[config.mk]
export PLATFORM = ihp-sg13g2
export DESIGN_NAME = pla_rom_scan_ctrl
export DESIGN_NICKNAME = d
export VERILOG_FILES = /design/src/rtl/pla_rom_scan_ctrl.sv
export SDC_FILE = /design/constraint.sdc
export NUM_CORES = 1
export LEC_CHECK = 0
export BUFFER_PORTS_ARGS = -buffer_cell sg13g2_buf_2
export CORE_MARGIN = 18
export CORE_UTILIZATION = 45
export CTS_BUF_LIST = sg13g2_buf_8 sg13g2_buf_16
export DETAILED_ROUTE_END_ITERATION = 10
export GPL_ROUTABILITY_DRIVEN = 0
export PLACE_DENSITY = 0.74
export RECOVER_POWER = 50
export REMOVE_ABC_BUFFERS = 1
export SYNTH_ARGS = -nofsm -noshare
export SYNTH_HDL_FRONTEND = slang
export SYNTH_SLANG_ARGS = --single-unit
[constraint.sdc]
create_clock -name clk -period 2.5 [get_ports clk]
set_input_delay 0.125 -clock clk [delete_from_list [all_inputs] [get_ports clk]]
set_output_delay 0.125 -clock clk [all_outputs]
set_load 0.02 [all_outputs]
[src/rtl/pla_rom_scan_ctrl.sv]
// Scan sequencer for the 6-in/48-out PLA ROM: walks an address range, streams
// (address, word) pairs through a 2-entry valid/ready buffer and folds every
// delivered word into a 48-bit rotate-XOR signature.
//
// Handshake: an entry moves downstream on a cycle where out_valid && out_ready
// at the rising edge; out_addr/out_data hold steady while out_valid && !out_ready.
module pla_rom_scan_ctrl #(
  parameter int ADDR_W = 6,
  parameter int DATA_W = 48
) (
  input  logic              clk,
  input  logic              rst_n,
  input  logic              start,
  input  logic [ADDR_W-1:0] start_addr,
  input  logic [6:0]        count,
  input  logic              abort,
  output logic [ADDR_W-1:0] rom_addr,
  input  logic [DATA_W-1:0] rom_data,
  output logic              out_valid,
  input  logic              out_ready,
  output logic [ADDR_W-1:0] out_addr,
  output logic [DATA_W-1:0] out_data,
  output logic              busy,
  output logic              done,
  output logic [DATA_W-1:0] signature,
  output logic [1:0]        dbg_state
);

  localparam int ENT_W = ADDR_W + DATA_W;

  typedef enum logic [1:0] {
    IDLE  = 2'd0,
    RUN   = 2'd1,
    DRAIN = 2'd2
  } state_t;

  state_t              state_q, state_d;
  logic [ADDR_W-1:0]   addr_q, addr_d;
  logic [6:0]          rem_q, rem_d;
  logic [DATA_W-1:0]   sig_q, sig_d;
  logic                done_q, done_d;

  logic [ENT_W-1:0]    mem_q [2];
  logic                wr_q, rd_q;
  logic [1:0]          occ_q;

  logic                push, pop;
  logic [6:0]          count_clamped;
  logic [ENT_W-1:0]    head;

  assign head          = mem_q[rd_q];
  assign out_valid     = (occ_q != 2'd0);
  assign out_addr      = head[ENT_W-1:DATA_W];
  assign out_data      = head[DATA_W-1:0];
  assign rom_addr      = addr_q;
  assign busy          = (state_q != IDLE);
  assign done          = done_q;
  assign signature     = sig_q;
  assign dbg_state     = state_q;
  assign count_clamped = (count > 7'd64) ? 7'd64 : count;

  // Abort discards the cycle's transfers so the signature holds its value.
  assign pop  = out_valid && out_ready && !abort;
  assign push = (state_q == RUN) && !abort && ((occ_q != 2'd2) || pop);

  always_comb begin
    state_d = state_q;
    addr_d  = addr_q;
    rem_d   = rem_q;
    done_d  = 1'b0;
    sig_d   = pop ? ({sig_q[DATA_W-2:0], sig_q[DATA_W-1]} ^ out_data) : sig_q;
    case (state_q)
      IDLE: begin
        if (start && !abort) begin
          addr_d = start_addr;
          rem_d  = count_clamped;
          sig_d  = '0;
          if (count_clamped == 7'd0) done_d  = 1'b1;
          else                       state_d = RUN;
        end
      end
      RUN: begin
        if (push) begin
          addr_d = addr_q + 1'b1;
          rem_d  = rem_q - 7'd1;
          if (rem_q == 7'd1) state_d = DRAIN;
        end
      end
      DRAIN: begin
        // Empty once the pop happening this cycle (if any) is counted.
        if (occ_q == {1'b0, pop}) begin
          done_d  = 1'b1;
          state_d = IDLE;
        end
      end
      default: state_d = IDLE;
    endcase
    if (abort) begin
      state_d = IDLE;
      done_d  = 1'b0;
    end
  end

  always_ff @(posedge clk or negedge rst_n) begin
    if (!rst_n) begin
      state_q <= IDLE;
      addr_q  <= '0;
      rem_q   <= '0;
      sig_q   <= '0;
      done_q  <= 1'b0;
    end else begin
      state_q <= state_d;
      addr_q  <= addr_d;
      rem_q   <= rem_d;
      sig_q   <= sig_d;
      done_q  <= done_d;
    end
  end

  always_ff @(posedge clk or negedge rst_n) begin
    if (!rst_n) begin
      mem_q[0] <= '0;
      mem_q[1] <= '0;
      wr_q     <= 1'b0;
      rd_q     <= 1'b0;
      occ_q    <= 2'd0;
    end else if (abort) begin
      wr_q  <= 1'b0;
      rd_q  <= 1'b0;
      occ_q <= 2'd0;
    end else begin
      if (push) begin
        mem_q[wr_q] <= {addr_q, rom_data};
        wr_q        <= ~wr_q;
      end
      if (pop) rd_q <= ~rd_q;
      occ_q <= occ_q + {1'b0, push} - {1'b0, pop};
    end
  end

endmodule
==> results of run 1 <==
==> cells in the mapped netlist, types with 7 or more instances <==
cell type and n:
xnor2_1 49, buf_2 18, nand2_1 9, inv_1 7, o21ai_1 25, a21oi_1 55, a22oi_1 11, nor2_1 108
dfrbpq_1 176, buf_8 9, mux2_1 162
==> metal layers <==
metal	global-route usage, %	routed length, microns
Metal2	19.5	15600
Metal3	13.6	13600
Metal4	0	320
Metal5	0	2
==> where the power goes <==
part | internal (W) | switching, W
Clock | 0.00192 | 0.000904
Sequential | 0.00497 | 0.000333
Combinational | 0.000981 | 0.000875
==> flip-flops by register name (all words and copies together) (netlist names) <==
register   flops
mem_q        108
done           1
dbg_state      2
rem_q          7
occ_q          2
signature     48
wr_q           1
rom_addr       6
rd_q           1
==> what timing repair did <==
action / CTS / global route
endpoints found under the setup margin: 0 / 0
hold endpoints to repair: 111 / 0
hold buffers: 61 / 0
==> cell usage in the layout, fill, tap and decap left out <==
master / n
buf_2: 129
dfrbpq_1: 176
nor3_1: 6
inv_4: 1
inv_1: 23
and4_1: 1
xor2_1: 2
and2_1: 6
nor2_1: 108
buf_16: 16
and2_2: 1
a21o_1: 2
buf_8: 33
or3_1: 1
or2_1: 4
nor4_1: 3
xnor2_1: 49
nand2_1: 9
buf_1: 135
o21ai_1: 25
nor2b_1: 6
a21oi_1: 55
nor2_2: 1
nand2b_1: 4
nor2b_2: 1
dlygate4sd3_1: 61
nand2b_2: 1
a21oi_2: 1
a22oi_1: 11
nand3_1: 6
or4_1: 1
mux2_1: 162
==> worst reg2reg max path, stage by stage, from the launching register on <==
cell and delay, ps:
dfrbpq_1 210, nand2b_2 130, nor2_2 90, and2_2 140, nor2b_2 220, buf_2 210
buf_1 260, mux2_1 220
==> logic make-up after synthesis <==
| kind of cell | share of synthesized area (%) |
|---|---|
| xor+xnor | 4.85 |
| flops | 56.4 |
| buf+inv | 5.42 |
| simple gates | 8.27 |
| compound gates | 5.79 |
| mux | 19.2 |
==> through the flow <==
stage	utilization, %	std cells	hold WS, ps
floorplan	-	650	178
global placement	50.2	914	303
detailed placement	50.2	914	307
CTS	58.0	1040	12.3
global route	57.7	1040	17.1
finish	57.7	1040	31.3
==> worst paths after layout <==
kind / slack (ps) / to / startpoint / depth (start not counted)
min reg2reg: 310 / rem_q[3] / rem_q[3] / 2
min in group asynchronous: 190 / mem_q[52] / rst_n / 2
min: 30 / rom_addr[5] / start_addr[5] / 4
max: 810 / out_data[3] / rd_q / 4
max in group asynchronous: 1510 / signature[14] / rst_n / 5
max reg2reg: 900 / mem_q[90] / dbg_state[1] / 7
==> cell type report <==
cell class,instances,area (sq um)
Fill cell,1675,14100
Clock buffer,49,1500
Clock inverter,16,87.1
Multi-Input combinational cell,466,5830
Timing Repair Buffer,325,3150
Sequential cell,176,8620
Inverter,8,49.0
==> metrics.txt, run 1 <==
outcome=complete, but fails checks; violated checks=fanout limit; 1st-iter DRT viols=roughly 250; Final Hold Viols=0; core area=around 0.033 sq mm; share of cells above drive strength 1=approximately 18%; CTS Root Cell=buf_8; YS warnings=1; Layout area overhead=25.9%; synthesized area=approximately 0.015 sq mm; Leakage=about 1000 nW; Final Skew=roughly 5.0 ps; Crit-path slowest cell=dfrbpq_1; total power=0.00998 W; Slew HR=~85%; crit path time final=1690 ps; pre-CTS setup slack=approximately 900 ps; VDD IR max=about 0.0045 V; Setup WS post-layout=around 800 ps; #FFs+latches synth=about 180; TritonCTS clock tree=done; routed vias/inst=roughly 5.8; Nets=between 1,000 and 1,500; area leader, netlist=dfrbpq_1; Initial DRT Pass Iterations=4; Post-DRT Antenna Nets=0; # port buffers=about 180; Startpoint Class=flop; Tapcell Cnt=0; Crit Path Class=flop to primary output; Crit. End Element=primary output; die footprint=0.0485 sq mm; CTS max path bufs=3; ys flop type=dfrbpq_1; RSZ-0062 raised after global routing=false; first-pass GRT wire length=45.5 mm; most used cell, CP=buf_1; crit path cell chain=buf_1 -> buf_1 -> mux2_1 -> buf_2; max-fanout violation count=1; Slew Limit Fails=0; clk sinks=around 180; crit-path leading delay family=buffers and inverters; DP Wirelength=between 20 and 25 mm; Die W=between 200 and 250 microns; vias in the first global route=6,516; final WL=slightly below 30 mm; post-synthesis cell count=slightly below 700; count of different cell masters after synthesis=32; clk slew on worst S/H paths=about 30 ps; CTS buffer count=just under 50; Worst Path Required=2380 ps; fin area=0.0192 sq mm; initial antenna violation count=0; placed cell area=0.0168 sq mm; worst slew pin tran=around 370 ps; Remaining DRCs=0; H-tree lvl count=5; post-synthesis sequential area ratio=a little under three fifths; row count=48; Syn Area/Cell=22.0 sq um; Max Clk Rate=a little under 600 MHz; diode count=0; largest net degree at the start of global routing=17; Setup TNS Final=0 ps; Setup Buffers After CTS=0; worst-skew pair later-pin latency=between 300 and 400 ps; initial core utilization=roughly 46%; Congestion Overflow GR=0; Final Cycle Share=roughly two thirds; Critical Path AT=approximately 1600 ps; area share of the largest cell type after synthesis=a little under three fifths; Buf/Inv on CP=3; chip height=~220 microns; total of max-cap violations=0; Final setup viols=0; P per Cell Area=about 520 mW/mm^2; I/O Pins=between 150 and 200; # resized after CTS=0; Hold/Removal Path Class=input port to flop; worst-path maximum fanout=8; drt wl/cell=roughly 28 microns; Largest stage delay, worst path=around 280 ps; via count=roughly 6,000; synth top area cells=dfrbpq_1 (56%), mux2_1 (19%), nor2_1 (5.1%), xnor2_1 (4.7%), a21oi_1 (3.3%); All-Layer GR Usage=under 10%
Note: power is estimated with default switching activity, not from simulation.
==> inputs of run 2 (changes only) <==
- PLACE_DENSITY: 0.74 -> 0.77
- clock period: 2.5 -> 1.4 ns (I/O delays scaled with it)
==> run 2 against run 1 <==
Against the previous run:
- the flow still finishes with violations (fanout limit)
- highest routed layer unchanged
- worst hold slack gained 230 ps
- flip-flop and latch count is the same
- setup slack lost 710 ps
- clock skew grew 1.2 ps
- critical endpoint is now mem_q[70]
- final cell count grew 1.7%
- critical path depth grew 3
==> metrics.txt, run 2 (synthesis results as in run 1) <==
placed cell area=around 0.017 sq mm; Largest stage delay, worst path=250 ps; worst-path maximum fanout=8; commonest non-fill, non-tap cell in the layout=dfrbpq_1; clk sinks=between 150 and 200; Slew Limit Fails=0; final WL=between 30 and 40 mm; initial antenna violation count=0; crit path cell chain=nand2b_2 -> nor2_2 -> and2_2 -> nor2b_2 -> buf_8 -> buf_2 -> mux2_1; core area=approximately 0.033 sq mm; Final Skew=slightly above 6 ps; violated checks=fanout limit; Startpoint Class=flop; routed vias/inst=5.80; GR Layer Usage Metal2=roughly a fifth; max-fanout violation count=1; Metal2 WL=16.4 mm; pre-CTS setup slack=between 80 and 90 ps; Slew HR=90.3%; initial core utilization=about 46%; share of cells above drive strength 1=about 20%; Crit Path Class=flop to flop; crit path time final=roughly 1300 ps; VDD IR max=~0.016 V; Post-DRT Antenna Nets=0; Crit. End Element=flop; Crit-path slowest cell=dfrbpq_1; Max Clk Rate=769 MHz; vias in the first global route=approximately 6,600; P per Cell Area=between 900 and 1000 mW/mm^2; Remaining DRCs=0; CTS Root Cell=buf_8; All-Layer GR Usage=8.47%; fillers=1,684; worst slew pin tran=244 ps; Hold/Removal Path Class=input port to flop; Initial DRT Pass Iterations=4; drt wl/cell=29.0 microns; Setup WS post-layout=between 90 and 100 ps; CTS max path bufs=3; commonest cells after routing, fill and taps aside=dfrbpq_1 (176), mux2_1 (162), buf_2 (141); first-pass GRT wire length=around 47 mm; Metal4 usage=less than 1%; Critical Path AT=1550 ps; TritonCTS clock tree=done; Final Hold Viols=0; largest net degree at the start of global routing=17; Tapcell Cnt=0; CTS buffer count=49; via count=~6,100; fin area=roughly 0.020 sq mm; total of max-cap violations=0; Final setup viols=0; WHS=~260 ps; Metal3 Routed Length=about 14 mm; Leakage=between 1000 and 1500 nW; Nets=1,110; Reg with most FFs=mem_q; outcome=complete, but fails checks; I/O Pins=approximately 180; worst-skew pair later-pin latency=approximately 370 ps; Congestion Overflow GR=0; Setup Buffers After CTS=0; grt Metal3 use=between 10% and 20%; Final Core Density=58.8%; # port buffers=approximately 180; RSZ-0062 raised after global routing=false; diode count=0; chip height=around 220 microns; GRT Max-Usage Layer=Metal2; Worst Path Required=1650 ps; 1st-iter DRT viols=around 210; Die W=220 microns; row count=48; Final Cycle Share=between 90% and 100%; max reg flops=roughly 110; DP Wirelength=about 23 mm; die footprint=0.0485 sq mm; Layout area overhead=28.5%; clk slew on worst S/H paths=30 ps; Metal4 routed WL=between 400 and 500 microns; H-tree lvl count=5
[run 2: cell types whose count changed in the layout (fill, tap and decap cells not counted), sizes merged]
cell | previous run | this run
buf | 313 | 327
dlygate4sd3 | 61 | 65
[run 2: path summary, 6_finish.rpt]
| path | cells past startpoint | to | slack [ps] | start |
|---|---|---|---|---|
| min in group asynchronous | 2 | rem_q[4] | 430 | rst_n |
| worst min register to register | 1 | mem_q[68] | 310 | mem_q[68] |
| worst min-delay path | 3 | mem_q[65] | 260 | rom_data[11] |
| worst max-delay path | 7 | mem_q[70] | 100 | dbg_state[0] |
| worst max register to register | 7 | mem_q[70] | 100 | dbg_state[0] |
| max in group asynchronous | 5 | mem_q[48] | 220 | rst_n |
[run 2: worst max-delay path: cells and delay by family (launching register included)]
kind,cells,cell delay (ps)
buffers and inverters,2,270
flip-flops,1,250
multiplexers,1,190
AND/OR/NAND/NOR,4,470
[run 2: area by class of cell]
class	count	area [sq um]	share of cell area, %
Timing Repair Buffer	343	3530	18.0
Inverter	8	49.0	0.250
Clock buffer	49	1500	7.66
Multi-Input combinational cell	466	5830	29.7
Clock inverter	16	87.1	0.444
Sequential cell	176	8620	43.9
[run 2: metrics by stage]
| step | power [W] | setup TNS [ps] | instances |
|---|---|---|---|
| finish | 0.0179 | 0 | 1058 |
| global route | 0.0186 | 0 | 1058 |
| CTS | 0.0180 | 0 | 1058 |
| detailed placement | 0.0128 | 0 | 928 |
| global placement | 0.0127 | 0 | 928 |
| floorplan | 0.0115 | -106690 | 650 |
[run 2: per-layer routing]
layer	vias to the layer above	part of all wire, %
Metal5	-	0.042
Metal4	3	1.3
Metal3	78	45
Metal2	2813	53
Metal1	3247	-
[run 2: timing repair]
item / 4_1_cts / 5_1_grt
hold endpoints to repair: 115 / 0
hold buffers: 65 / 0
setup endpoints to repair: 4 / 14
gates resized for setup: 1 / 5
[run 2: power by group]
group	internal, W	switching [W]	total, W
Combinational	0.00179	0.00158	0.00337
Clock	0.00342	0.00161	0.00504
Sequential	0.00887	0.000614	0.00948
Total	0.0141	0.00381	0.0179
==> inputs of run 3 (changes only) <==
- REMOVE_ABC_BUFFERS: 1 -> unset
==> run 3 against run 2 <==
Against the previous run:
- worst hold slack got worse by 36 ps
- via count increased by 0.62%
- critical path type is now flop to primary output
- flip-flop and latch count unchanged
- register-to-register slack about the same
- first-iteration DRC count decreased by 1.4%
- largest power group unchanged
- power increased by 0.13%
- the flow still finishes with violations (fanout limit)
==> metrics.txt, run 3 (synthesis results as in run 1) <==
DP Wirelength=approximately 23 mm; Startpoint Class=flop; routed vias/inst=5.82; initial antenna violation count=0; P per Cell Area=915 mW/mm^2; Nets=1,113; clk slew on worst S/H paths=~30 ps; CTS max path bufs=3; Leakage=~1000 nW; H-tree lvl count=5; total of max-cap violations=0; Final Skew=between 10 and 15 ps; total power=between 0.015 and 0.02 W; RSZ-0062 raised after global routing=false; Hold/Removal Path Class=input port to async pin; crit path launch=rd_q; Slew HR=around nine tenths; initial core utilization=between 40% and 50%; share of cells above drive strength 1=about a fifth; # port buffers=178; max reg flops=between 100 and 150; commonest cells after routing, fill and taps aside=dfrbpq_1 (176), mux2_1 (162), buf_2 (145); Crit Path Class=flop to primary output; worst-path maximum fanout=8; Tapcell Cnt=0; clk sinks=roughly 180; Initial DRT Pass Iterations=4; Final Hold Viols=0; outcome=complete, but fails checks; TritonCTS clock tree=done; Slew Limit Fails=0; All-Layer GR Usage=about 8.5%; CTS Root Cell=buf_8; Congestion Overflow GR=0; Layout area overhead=28.1%; Worst Path Required=1330 ps; Crit. End Element=primary output; diode count=0; Die W=about 220 microns; I/O Pins=around 180; Max Clk Rate=around 770 MHz; VDD IR max=roughly 0.0080 V; via count=between 6,000 and 7,000; Reg with most FFs=mem_q; die footprint=roughly 0.049 sq mm; Critical Path AT=~1200 ps; Final setup viols=0; worst slew pin tran=roughly 300 ps; CTS buffer count=49; Mapped Nets=roughly 760; 1st-iter DRT viols=about 210; violated checks=fanout limit; Reg-to-Reg Start=dbg_state[1]; crit path time final=~1300 ps; worst-skew pair later-pin latency=~380 ps; first-pass GRT wire length=around 48 mm; chip height=around 220 microns; Final Cycle Share=between 90% and 100%; row count=between 40 and 50; Setup TNS Final=0 ps; drt wl/cell=29.1 microns; vias in the first global route=between 6,000 and 7,000; largest net degree at the start of global routing=17; core area=about 0.033 sq mm; WHS=221 ps; Post-DRT Antenna Nets=0; final WL=just over 30 mm; cells on worst reg2reg path=7; Remaining DRCs=0; max-fanout violation count=1; commonest non-fill, non-tap cell in the layout=dfrbpq_1
-- run 3: changes by cell type in the layout (fill, tap and decap cells not counted), sizes merged --
| cell | before | now |
|---|---|---|
| buf | 327 | 330 |
-- run 3: critical path: stages, from the launching register on --
cell      delay (ps)
dfrbpq_1         200
buf_8            100
buf_4            120
buf_2            110
mux2_1           200
buf_2            120
-- run 3: cell type report --
type	count	area (sq um)
clock buffers	49	1500
flip-flops and latches	176	8620
fillers	1652	13800
clock inverters	16	87.1
repair buffers	346	3470
multi-input cells	466	5830
inverters	8	49.0
-- run 3: what timing repair did --
| item | 4_1_cts | 5_1_grt |
|---|---|---|
| endpoints found under the setup margin | 0 | 16 |
| hold buffers | 65 | 0 |
| setup buffers | 0 | 0 |
| gates resized for setup | 0 | 6 |
| hold endpoints to repair | 116 | 0 |
-- run 3: where the power goes --
group	total [W]	internal (W)	switching [W]
Clock	0.00507	0.00343	0.00165
Sequential	0.00948	0.00887	0.000610
Combinational	0.00336	0.00178	0.00158
Total	0.0179	0.0141	0.00384
-- run 3: worst paths after layout --
check	end	slack (ps)
max in group asynchronous	mem_q[63]	560
min in group clk	dbg_state[1]	250
worst min-delay path	mem_q[105]	220
worst min register to register	mem_q[76]	310
worst max-delay path	out_data[34]	110
worst max register to register	mem_q[54]	110
-- run 3: per-stage QoR --
stage	util [%]	instance area, sq um	instances	setup slack [ps]
floorplan	-	15300	695	226
global placement	51.1	17000	931	107
detailed placement	51.1	17000	931	65.1
CTS	59.0	19700	1061	1.58
global route	58.7	19600	1061	14.0
finish	58.7	19600	1061	109
-- run 3: layer usage --
metal | up-vias | routed length (microns) | track usage, % | share of wire, %
Metal5 | - | 0 | 0 | 0
Metal1 | 3254 | - | - | -
Metal3 | 58 | 14000 | 13.9 | 45
Metal4 | 0 | 353 | 0 | 1.1
Metal2 | 2867 | 16500 | 20.9 | 54
